**src/rtl/uart_tx_buffered.sv**
```systemverilog
// Buffered 8N1/8N2 UART transmitter. A one-deep holding register sits in front
// of the shifter so a producer can queue the next byte while a frame is on the
// line; that byte starts right after the current stop period with no idle gap.
module uart_tx_buffered #(
  parameter int unsigned CLKS_PER_BIT = 2605,
  parameter int unsigned STOP_BITS    = 1
) (
  input  logic       clock,
  input  logic       reset_n,
  input  logic [7:0] tx_data,
  input  logic       tx_valid,
  output logic       tx_ready,
  output logic       tx_stream,
  output logic       tx_busy,
  output logic       tx_done
);

  // Wide enough for the longest period timed, the whole stop period.
  localparam int unsigned CntW = $clog2(CLKS_PER_BIT * STOP_BITS);
  localparam logic [CntW-1:0] BitLast  = CntW'(CLKS_PER_BIT - 1);
  localparam logic [CntW-1:0] StopLast = CntW'(CLKS_PER_BIT * STOP_BITS - 1);

  typedef enum logic [1:0] {
    StIdle,
    StStart,
    StData,
    StStop
  } state_e;

  state_e          state_q, state_d;
  logic [CntW-1:0] cnt_q, cnt_d;
  logic [2:0]      idx_q, idx_d;
  logic [7:0]      shift_q, shift_d;
  logic [7:0]      hold_q, hold_d;
  logic            hold_full_q, hold_full_d;
  logic            stream_q, stream_d;
  logic            done_q, done_d;
  logic            load;

  // State, counters, holding register and registered line/done outputs.
  always_ff @(posedge clock or negedge reset_n) begin
    if (!reset_n) begin
      state_q     <= StIdle;
      cnt_q       <= '0;
      idx_q       <= '0;
      shift_q     <= '0;
      hold_q      <= '0;
      hold_full_q <= 1'b0;
      stream_q    <= 1'b1;
      done_q      <= 1'b0;
    end else begin
      state_q     <= state_d;
      cnt_q       <= cnt_d;
      idx_q       <= idx_d;
      shift_q     <= shift_d;
      hold_q      <= hold_d;
      hold_full_q <= hold_full_d;
      stream_q    <= stream_d;
      done_q      <= done_d;
    end
  end

  // Handshake capture, FSM sequencing and shifter load from the holding register.
  always_comb begin
    state_d     = state_q;
    cnt_d       = cnt_q;
    idx_d       = idx_q;
    shift_d     = shift_q;
    hold_d      = hold_q;
    hold_full_d = hold_full_q;
    done_d      = 1'b0;
    load        = 1'b0;

    // Acceptance needs an empty holder, so it never coincides with a load.
    if (tx_valid && !hold_full_q) begin
      hold_d      = tx_data;
      hold_full_d = 1'b1;
    end

    unique case (state_q)
      StIdle: begin
        load = hold_full_q;
      end
      StStart: begin
        if (cnt_q == BitLast) begin
          cnt_d   = '0;
          idx_d   = '0;
          state_d = StData;
        end else begin
          cnt_d = cnt_q + CntW'(1);
        end
      end
      StData: begin
        if (cnt_q == BitLast) begin
          cnt_d = '0;
          if (idx_q == 3'd7) begin
            state_d = StStop;
          end else begin
            idx_d = idx_q + 3'd1;
          end
        end else begin
          cnt_d = cnt_q + CntW'(1);
        end
      end
      StStop: begin
        if (cnt_q == StopLast) begin
          cnt_d  = '0;
          done_d = 1'b1;
          if (hold_full_q) begin
            load = 1'b1;
          end else begin
            state_d = StIdle;
          end
        end else begin
          cnt_d = cnt_q + CntW'(1);
        end
      end
      default: begin
        state_d = StIdle;
      end
    endcase

    if (load) begin
      shift_d     = hold_q;
      hold_full_d = 1'b0;
      cnt_d       = '0;
      state_d     = StStart;
    end
  end

  // Line level for the current state; registered so the output is glitch-free.
  always_comb begin
    stream_d = 1'b1;
    unique case (state_q)
      StStart: stream_d = 1'b0;
      StData:  stream_d = shift_q[idx_q];
      default: stream_d = 1'b1;
    endcase
  end

  assign tx_ready  = ~hold_full_q;
  assign tx_stream = stream_q;
  assign tx_done   = done_q;
  assign tx_busy   = (state_q != StIdle);

endmodule

```
**config.mk**
```make
export PLATFORM = asap7
export DESIGN_NAME = uart_tx_buffered
export DESIGN_NICKNAME = d
export VERILOG_FILES = /design/src/rtl/uart_tx_buffered.sv
export SDC_FILE = /design/constraint.sdc
export NUM_CORES = 1
export LEC_CHECK = 0
export ABC_AREA = 1
export BUFFER_PORTS_ARGS = -buffer_cell BUFx2_ASAP7_75t_R
export CAP_MARGIN = 20
export CELL_PAD_IN_SITES_DETAIL_PLACEMENT = 0
export CELL_PAD_IN_SITES_GLOBAL_PLACEMENT = 1
export CORE_MARGIN = 0.75
export CORE_UTILIZATION = 45
export CORNER = WC
export DETAILED_ROUTE_END_ITERATION = 6
export PLACE_DENSITY = 0.74
export SYNTH_ARGS = -nofsm -noshare
export SYNTH_HDL_FRONTEND = slang
export SYNTH_SLANG_ARGS = --single-unit
```
**constraint.sdc**
```tcl
# times in ps, capacitances in fF
create_clock -name clock -period 600 [get_ports clock]
set_input_delay 120 -clock clock [delete_from_list [all_inputs] [get_ports clock]]
set_output_delay 120 -clock clock [all_outputs]
set_load 1 [all_outputs]
```
==> results of run 1 <==
[cells in the final DEF (no fill, tap or decap), types with 4 or more instances in the layout]
| master | count |
|---|---|
| OAI21x1 | 29 |
| NOR3x1 | 5 |
| INVx1 | 25 |
| AND2x2 | 6 |
| NOR2x1 | 28 |
| TIEHIx1 | 36 |
| NAND2x1 | 28 |
| BUFx2 | 22 |
| AOI21x1 | 12 |
| INVx2 | 4 |
| XOR2x2 | 4 |
| AO21x1 | 14 |
| DFFASRHQNx1 | 36 |
| NOR2x2 | 5 |
| AND3x1 | 4 |
[flip-flops by register name, indices dropped and copies added, names as in the netlist]
name         flops
shift_q          8
state_q          2
hold_q           8
tx_done          1
tx_stream        1
hold_full_q      1
cnt_q           12
idx_q            3
[cells by family (layout without fill, tap and decap cells)]
| logic type | after synthesis | in the layout | share of synthesized area, % |
|---|---|---|---|
| compound gates | 60 | 60 | 21.1 |
| xor+xnor | 5 | 5 | 2.57 |
| buf+inv | 36 | 55 | 6.78 |
| flops | 36 | 36 | 42.9 |
| other cells | 1 | 36 | 0.137 |
| simple gates | 84 | 84 | 26.5 |
[power groups by stage]
| stage | sequential [mW] | combinational (mW) | clock (mW) |
|---|---|---|---|
| detailed placement | 0.0971 | 0.108 | 0 |
| global placement | 0.0971 | 0.107 | 0 |
| finish | 0.0952 | 0.107 | 0.0332 |
| floorplan | 0.0940 | 0.100 | 0 |
| global route | 0.0971 | 0.114 | 0.0355 |
| CTS | 0.0955 | 0.108 | 0.0338 |
[synth_stat cells (all sizes together), types with 2 or more instances]
library cell,count
DFFASRHQN,36
NOR2,33
NAND2,31
INV,30
OAI21,29
AO21,14
AOI21,12
AND2,8
BUF,6
NOR3,5
AND3,4
XOR2,4
AOI211,2
NAND3,2
OA21,2
[per-layer routing]
metal | global-route usage, % | up-vias | routed length, µm
M7 | 0 | - | 0
M6 | 0 | 0 | 0
M5 | 1.73 | 0 | 7
M4 | 1.82 | 9 | 22
M3 | 11.3 | 54 | 210
M2 | 17.5 | 1071 | 230
M1 | - | 772 | -
[per-stage QoR]
step | utilization, % | instance area, µm² | std cells | power (mW) | hold WS (ps)
2_1_floorplan | - | 33.3 | 257 | 0.194 | 77.2
3_3_place_gp | 52.5 | 35.6 | 328 | 0.204 | 84.4
3_5_place_dp | 52.5 | 35.6 | 328 | 0.205 | 84.9
4_1_cts | 53.6 | 36.3 | 336 | 0.237 | 54.1
5_1_grt | 53.6 | 36.3 | 336 | 0.247 | 51.5
6_report | 53.6 | 36.3 | 336 | 0.235 | 52.3
[how the worst max path moves through the flow]
stage               depth (start not counted)                    from                      end  slack, ps
floorplan                                   7    cnt_q[3]$_DFFE_PN0P_   shift_q[0]$_DFFE_PN0P_        225
global placement                            4  state_q[0]$_DFFE_PN0P_  hold_full_q$_DFFE_PN0P_        174
detailed placement                          4  state_q[0]$_DFFE_PN0P_  hold_full_q$_DFFE_PN0P_        175
CTS                                         2  state_q[0]$_DFFE_PN0P_                  tx_busy        120
global route                                2  state_q[0]$_DFFE_PN0P_                  tx_busy        108
finish                                      2  state_q[0]$_DFFE_PN0P_                  tx_busy        124
[critical path: cells and delay by family (launching register included)]
| kind | cells | cell delay [ps] |
|---|---|---|
| flip-flops | 1 | 156 |
| AND/OR/NAND/NOR | 1 | 72 |
| buffers and inverters | 1 | 48 |
[layout make-up]
| type | count | area [µm²] |
|---|---|---|
| tie cells | 36 | 1.57 |
| fillers | 395 | 31.5 |
| multi-input cells | 149 | 16.0 |
| inverters | 30 | 1.41 |
| well taps | 60 | 1.75 |
| repair buffers | 17 | 1.24 |
| flip-flops and latches | 36 | 13.6 |
| clock buffers | 6 | 0.569 |
| clock inverters | 2 | 0.160 |
==> flow_metrics.tcl, run 1 <==
set metrics [dict create \
    routedWlPerCell_um 1.40 \
    cp_max_fo 7 \
    nets 286 \
    drtIter0Drc 41 \
    worst_slack_ps 124 \
    cp-end-kind "output port" \
    die-area_um2 98.2 \
    cp.required_ps 480 \
    drive_above_1_share_pct 19.2 \
    cp_cell_sequence "NAND2x2, BUFx2" \
    synth_seq_cells 36 \
    async_reset_ff_share_pct 100 \
    ioPinCount 15 \
    yosysTopAreaCell "DFFASRHQNx1" \
    power_switching_uw 101 \
    hp-class "primary input to async pin" \
    power_frac_seq_pct 40.5 \
    synth_seq_area_share_pct 42.9 \
    r2r_slack_ps 167 \
    gp_congestion 0.544 \
    clock-skew-final_ps 7.93 \
    dp_slack_ps 175 \
    fp.coreArea_um2 67.8 \
    vias_per_cell 5.67 \
    worstPathArrival_ps 356 \
    portBuffers 14 \
    crit_path_start_kind "register" \
    firstDrtPassIters 2 \
    drc 0 \
    fin_tns_setup_ps 0 \
    r2r_cells 4 \
    worst_path_max_delay_cell "DFFASRHQNx1" \
    grt_max_degree 23 \
    num_rows 30 \
    num_antenna_cells 0 \
    critPathMaxStageDelay_ps 156 \
    htreeDepth 2 \
    max_freq_mhz 2100 \
    switching_share_pct 42.8 \
    rsz0062_at_grt "false" \
    via_count 1906 \
    drv_cap 0 \
    cts_buffer_depth 2 \
    dp_hpwl_um 366 \
    syn_inst 222 \
    relSlewSlack_pct 52.5 \
    dieHeight_um 9.91 \
    drv_slew 0 \
    critPathKind "register to output port" \
    clock-sinks 36 \
    timing.rr.end "hold_full_q$_DFFE_PN0P_" \
    start_util_pct 46.9 \
    power_density_nw_per_um2 6480 \
    hold_viol_final 0 \
    status "finished clean" \
    synth_area_um2 31.8 \
    postCtsSetupBuffers 0 \
    pwr-share-clk_pct 14.1 \
    leakage_nw 318 \
    vdd_ir_drop_max_mv 1.74 \
    overflow 0 \
    synthTopCellsByArea "DFFASRHQNx1, OAI21x1, NAND2x1, NOR2x1, AOI21x1" \
    wl_um 471 \
    syn_area_per_cell_um2 0.143 \
    yosys.cell_types.count 27 \
    cts_tree "built" \
    ant_nets 0 \
    comb_power_share_pct 45.4 \
    clk_latency_ps 80 \
    r2r-start "state_q[0]$_DFFE_PN0P_" \
    period_minus_slack_ps 476 \
    grt_pass1_wl_um 827 \
    cts.repair.resized 0 \
    track_usage_pct 6.57 \
    yosys.area.top_type_share_pct 42.9 \
    clk_pin_slew_ps 57 \
    yosys_warnings 1 \
    grt_pass1_vias 1772 \
    worst_pin_slew_ps 152 \
    cts_buffers 5 \
    synthToLayoutAreaGrowth_pct 14.2 \
    timing.final.crit_share_pct 79.4 \
    p_int_uw 134 \
    ys.flop_type "DFFASRHQNx1" \
    hold_buffers 0 \
    cts_root_buf "BUFx2" \
    die_w_um 9.91 \
    setup_viol 0 \
]
No activity file was read; power rests on OpenSTA's default activity.
==> run 2: changes to the inputs <==
==> constraint.sdc (replaced) <==
# times in ps, capacitances in fF
create_clock -name clock -period 500 [get_ports clock]
set_input_delay 100 -clock clock [delete_from_list [all_inputs] [get_ports clock]]
set_output_delay 100 -clock clock [all_outputs]
set_load 1 [all_outputs]
==> run 2 against run 1 <==
  * Hold slack got worse by 12 ps
  * Critical path depth increased by 5
  * Worst setup slack got worse by 41 ps
  * Clock power increased by 19%
  * First-iteration DRC count decreased by 41%
  * Clock skew increased by 1.0 ps
  * Total power increased by 21%
  * Flip-flop and latch count unchanged
==> flow_metrics.tcl, run 2 (synthesis gave the netlist of run 1 again) <==
set metrics [dict create \
    status "finished clean" \
    cp.required_ps 556 \
    hp-class "primary input to register" \
    routedWlPerCell_um 1.43 \
    htreeDepth 2 \
    max_freq_mhz 2390 \
    wl_um 482 \
    drv_slew 0 \
    fin_tns_setup_ps 0 \
    power_density_nw_per_um2 7790 \
    gr-max-usage-layer "M2" \
    via_count 1886 \
    die-area_um2 98.2 \
    final_cell_mix "DFFASRHQNx1, TIEHIx1, OAI21x1, NAND2x1, NOR2x1" \
    grt_pass1_wl_um 827 \
    m4_usage_pct 1.78 \
    grt_max_degree 28 \
    cts_tree "built" \
    hold_ws_ps 40.1 \
    cts_buffer_depth 2 \
    leakage_nw 321 \
    clk_pin_slew_ps 57 \
    hold_viol_final 0 \
    dp.cells 330 \
    path_common_cell "OAI21x1" \
    gp_congestion 0.538 \
    drc 0 \
    clk_latency_ps 79 \
    num_antenna_cells 0 \
    clock-sinks 36 \
    dieHeight_um 9.91 \
    fin_cells 338 \
    dp_hpwl_um 379 \
    hold_buffers 0 \
    grt_pass1_vias 1807 \
    relSlewSlack_pct 44.4 \
    cts_root_buf "BUFx2" \
    start_util_pct 46.9 \
    drtIter0Drc 24 \
    worst_path_max_delay_cell "DFFASRHQNx1" \
    grtUsagem2_pct 17.2 \
    fp.coreArea_um2 67.8 \
    largest_reg_flops 12 \
    timing.final.crit_share_pct 83.6 \
    n_fill_cell 388 \
    drv_cap 0 \
    drive_above_1_share_pct 19.8 \
    cts_buffers 5 \
    cts.repair.resized 0 \
    crit_family "flip-flops" \
    setup_viol 0 \
    cp_cell_sequence "INVx2, NAND2x1, OAI21x1, OAI21x1, NAND2x2, NAND2x1, OAI21x1" \
    vdd_ir_drop_max_mv 2.21 \
    worst_slack_ps 82.2 \
    clock-skew-final_ps 8.93 \
    critPathKind "register to register" \
    cp_max_fo 7 \
    postCtsSetupBuffers 0 \
    firstDrtPassIters 2 \
    worstPathArrival_ps 474 \
    worst_pin_slew_ps 178 \
    ant_nets 0 \
    portBuffers 14 \
    dp_slack_ps 84.8 \
    top_register "cnt_q" \
    ioPinCount 15 \
    period_minus_slack_ps 418 \
    die_w_um 9.91 \
    grt_util_m3_pct 11.6 \
    crit_path_start_kind "register" \
    crit_buf_inv 1 \
    rsz0062_at_grt "false" \
    reg_top3 "cnt_q (12), hold_q (8), shift_q (8)" \
    num_rows 30 \
    synthToLayoutAreaGrowth_pct 14.6 \
    cp-end-kind "register" \
    critPathMaxStageDelay_ps 144 \
    overflow 0 \
    vias_per_cell 5.58 \
    nets 288 \
    track_usage_pct 6.55 \
]
## run 2: cell types whose count changed in the layout (fill, tap and decap cells not counted), sizes merged
cell / delta
BUF: +2
## run 2: report_power, final
part / leakage [nW] / switching (mW) / internal [mW]
Clock: 11.4 / 0.0235 / 0.0161
Sequential: 79.8 / 0.0207 / 0.0925
Combinational: 230 / 0.0782 / 0.0527
Total: 321 / 0.122 / 0.161
## run 2: cell type report
class	count	area (µm²)	share of cell area, %
tie cells	36	1.57	4.32
clock inverters	2	0.160	0.440
clock buffers	6	0.569	1.56
multi-input cells	149	16.0	43.8
flip-flops and latches	36	13.6	37.4
well taps	60	1.75	4.80
repair buffers	19	1.39	3.80
inverters	30	1.41	3.88
## run 2: metrics by stage
stage	util (%)	power, mW	cell area, µm²
finish	53.8	0.284	36.5
global route	53.8	0.297	36.5
global placement	52.7	0.246	35.7
detailed placement	52.7	0.247	35.7
floorplan	-	0.233	33.3
CTS	53.8	0.286	36.5
## run 2: per-layer routing
metal,part of all wire (%),wire (µm)
M7,0,0
M4,4.8,23
M6,0,0
M5,1.9,9
M2,50,241
M3,43,208
## run 2: final timing paths
check / start / to / slack (ps) / cells after the start
max: idx_q[1]$_DFFE_PN0P_ / idx_q[1]$_DFFE_PN0P_ / 82 / 7
max reg2reg: idx_q[1]$_DFFE_PN0P_ / idx_q[1]$_DFFE_PN0P_ / 82 / 7
min: tx_data[6] / hold_q[6]$_DFFE_PN0P_ / 40 / 2
min in group asynchronous: reset_n / hold_q[7]$_DFFE_PN0P_ / 41 / 1
min reg2reg: hold_q[3]$_DFFE_PN0P_ / shift_q[3]$_DFFE_PN0P_ / 76 / 1
max in group asynchronous: reset_n / cnt_q[6]$_DFFE_PN0P_ / 323 / 2
## run 2: worst register-to-register path, delay by kind of cell (launching register included)
family | cells | stage delay, ps
simple gates | 3 | 100
compound gates | 3 | 97
flops | 1 | 144
buf+inv | 1 | 56
==> run 3: changes to the inputs <==
--- a/config.mk
+++ b/config.mk
@@ -5,16 +5,16 @@
 export SDC_FILE = /design/constraint.sdc
 export NUM_CORES = 1
 export LEC_CHECK = 0
-export ABC_AREA = 1
+export ABC_AREA = 0
 export BUFFER_PORTS_ARGS = -buffer_cell BUFx2_ASAP7_75t_R
 export CAP_MARGIN = 20
 export CELL_PAD_IN_SITES_DETAIL_PLACEMENT = 0
 export CELL_PAD_IN_SITES_GLOBAL_PLACEMENT = 1
 export CORE_MARGIN = 0.75
-export CORE_UTILIZATION = 45
+export CORE_UTILIZATION = 44
 export CORNER = WC
 export DETAILED_ROUTE_END_ITERATION = 6
-export PLACE_DENSITY = 0.74
+export PLACE_DENSITY = 0.76
 export SYNTH_ARGS = -nofsm -noshare
 export SYNTH_HDL_FRONTEND = slang
 export SYNTH_SLANG_ARGS = --single-unit
==> constraint.sdc (replaced) <==
# times in ps, capacitances in fF
create_clock -name clock -period 340 [get_ports clock]
set_input_delay 68 -clock clock [delete_from_list [all_inputs] [get_ports clock]]
set_output_delay 68 -clock clock [all_outputs]
set_load 1 [all_outputs]
==> run 3 against run 2 <==
  * Highest routed layer unchanged
  * Non-clock buffer count rose by 42
  * Global-route usage rose by 0.41 points
  * Sequential power rose by 34%
  * Core utilization rose by 6.5 points
  * Critical path depth fell by 2
  * Flip-flop and latch count did not move
  * The run now ends with setup timing unresolved
  * Critical path type unchanged
  * Final area fell by 2.2%
  * Worst setup slack got worse by 150 ps
  * Synthesized cell count fell by 13%
  * Routed wire length fell by 5.4%
  * Critical endpoint is now shift_q[2]$_DFFE_PN0P_
  * First-iteration DRC count rose by 4.2%
==> flow_metrics.tcl, run 3 <==
set metrics [dict create \
    num_antenna_cells 0 \
    dieHeight_um 9.38 \
    cts_buffers 5 \
    synthTopCellsByArea "DFFASRHQNx1, NAND2x1, OA21x2, AO21x1, INVx1" \
    reg_top3 "cnt_q (12), hold_q (8), shift_q (8)" \
    comb_power_share_pct 42.0 \
    clk_latency_ps 77 \
    cp-end-kind "register" \
    dp_slack_ps -74.8 \
    crit_buf_inv 0 \
    largest_reg_flops 12 \
    cts_tree "built" \
    yosys.area.top_type_share_pct 50.0 \
    synth_most_common_cell "DFFASRHQNx1" \
    synth_comb_area_leader "simple AND/OR/NAND/NOR gates" \
    violations "setup timing" \
    period_minus_slack_ps 413 \
    synth_compound_area_share_pct 17.4 \
    n_fill_cell 370 \
    die_w_um 9.38 \
    cts_root_buf "BUFx2" \
    rsz0062_at_grt "true" \
    final_util_pct 60.3 \
    vdd_ir_drop_max_mv 2.51 \
    fin_tns_setup_ps -1486 \
    synth_xor_area_share_pct 1.17 \
    status "complete, but fails checks" \
    firstDrtPassIters 3 \
    dp_hpwl_um 341 \
    placed_cell_area_um2 33.3 \
    drive_above_1_share_pct 36.4 \
    drv_cap 0 \
    ys.flop_type "DFFASRHQNx1" \
    worst_path_max_delay_cell "DFFASRHQNx1" \
    layout_commonest_cell "BUFx2" \
    synth-adder-area-share_pct 0 \
    crit_path_start_kind "register" \
    overflow 0 \
    timing.final.crit_share_pct 121 \
    pwr-share-clk_pct 16.0 \
    die-area_um2 87.9 \
    portBuffers 14 \
    relSlewSlack_pct 57.5 \
    synth_seq_area_share_pct 50.0 \
    fin_area_um2 35.7 \
    cp.required_ps 390 \
    drc 0 \
    power_switching_uw 119 \
    routedWlPerCell_um 1.33 \
    clk_pin_slew_ps 56 \
    htreeDepth 2 \
    p_int_uw 239 \
    drv_slew 0 \
    yosys_warnings 1 \
    setup_viol 29 \
    nets 296 \
    vias_per_cell 5.73 \
    switching_share_pct 33.2 \
    worst_slack_ps -72.6 \
    grt_max_degree 21 \
    cp_cell_sequence "OR2x2, OR5x1, OA33x2, NAND2x1, OA21x2" \
    grt_pass1_wl_um 782 \
    crit_family "simple AND/OR/NAND/NOR gates" \
    critPathKind "register to register" \
    synth-simple-area-share_pct 23.1 \
    fp.coreArea_um2 59.2 \
    power_frac_seq_pct 42.0 \
    max_freq_mhz 2420 \
    leakage_nw 373 \
    cts_buffer_depth 2 \
    synthToLayoutAreaGrowth_pct 30.6 \
    start_util_pct 46.1 \
    hp-class "primary input to register" \
    num_rows 28 \
    clock-sinks 36 \
    async_reset_ff_share_pct 100 \
    synth_area_um2 27.3 \
    worstPathArrival_ps 463 \
    final_cell_mix "BUFx2, DFFASRHQNx1, TIEHIx1, INVx1, NAND2x1" \
    yosysTopAreaCell "DFFASRHQNx1" \
    power_density_nw_per_um2 10100 \
    via_count 1960 \
    synth_common_cells "DFFASRHQNx1, INVx1, NAND2x1" \
    syn_area_per_cell_um2 0.141 \
    ioPinCount 15 \
    clock-skew-final_ps 7.75 \
    track_usage_pct 6.96 \
    gp_congestion 0.596 \
    top_register "cnt_q" \
    wl_um 456 \
    grt_pass1_vias 1747 \
    cp_max_fo 8 \
    syn_inst 193 \
    synth_seq_cells 36 \
    yosys.cell_types.count 27 \
    ant_nets 0 \
    worst_pin_slew_ps 136 \
    total_power_uw 359 \
    hold_viol_final 0 \
    critPathMaxStageDelay_ps 103 \
    drtIter0Drc 25 \
]
-- run 3: worst reg2reg max path, delay by kind of cell, from the launching register on --
| family | cells | stage delay (ps) |
|---|---|---|
| and+or+nand+nor | 3 | 157 |
| AOI/OAI and AO/OA | 2 | 126 |
| DFF | 1 | 103 |
-- run 3: power by group through the flow --
| stage | Clock (mW) | Sequential [mW] | Combinational [mW] |
|---|---|---|---|
| after CTS | 0.0587 | 0.151 | 0.149 |
| after global placement | 0 | 0.154 | 0.135 |
| final | 0.0574 | 0.151 | 0.151 |
| after detailed placement | 0 | 0.155 | 0.135 |
| after floorplan | 0 | 0.158 | 0.104 |
| after global routing | 0.0624 | 0.153 | 0.160 |
-- run 3: final cells by class --
type	instances	area [µm²]	share of cell area (%)
Timing Repair Buffer	61	5.13	14.4
Inverter	29	1.27	3.56
Tie cell	36	1.57	4.41
Multi-Input combinational cell	116	11.7	32.8
Clock inverter	2	0.160	0.450
Sequential cell	36	13.6	38.3
Clock buffer	6	0.569	1.59
Tap cell	56	1.63	4.58
-- run 3: cells by family after synthesis --
group           count (synthesis)
compound gates                 45
other cells                     1
simple gates                   68
buf+inv                        41
flops                          36
xor+xnor                        2
-- run 3: path summary, 6_finish.rpt --
check	slack [ps]	startpoint	end	cells past startpoint
max in group asynchronous	210	reset_n	cnt_q[9]$_DFFE_PN0P_	3
max reg2reg	-73	cnt_q[3]$_DFFE_PN0P_	shift_q[2]$_DFFE_PN0P_	5
min reg2reg	98	hold_q[3]$_DFFE_PN0P_	shift_q[3]$_DFFE_PN0P_	2
min	13	tx_data[1]	hold_q[1]$_DFFE_PN0P_	2
max	-73	cnt_q[3]$_DFFE_PN0P_	shift_q[2]$_DFFE_PN0P_	5
min in group asynchronous	20	reset_n	hold_q[6]$_DFFE_PN0P_	2
-- run 3: layer usage --
| layer | routed length, µm | part of all wire (%) | vias to the layer above | track usage (%) |
|---|---|---|---|---|
| M1 | - | - | 799 | - |
| M2 | 199 | 44 | 1056 | 17.0 |
| M3 | 216 | 47 | 94 | 13.4 |
| M4 | 31 | 6.8 | 11 | 1.78 |
| M5 | 8 | 1.8 | 0 | 1.77 |
| M6 | 0 | 0 | 0 | 0 |
| M7 | 0 | 0 | - | 0 |
-- run 3: repair_timing --
| item | CTS | global route |
|---|---|---|
| pin swaps | 9 | 12 |
| setup buffers | 6 | 5 |
| endpoints found under the setup margin | 29 | 30 |
| hold buffers | 1 | 0 |
| resized for setup | 14 | 4 |
| gates cloned | 1 | 0 |
| endpoints found under the hold margin | 18 | 0 |
-- run 3: metrics by stage --
stage	hold slack, ps	std cells
after detailed placement	97.3	321
after global routing	4.57	342
final	12.6	342
after CTS	11.0	337
after global placement	97.1	321
after floorplan	25.2	228
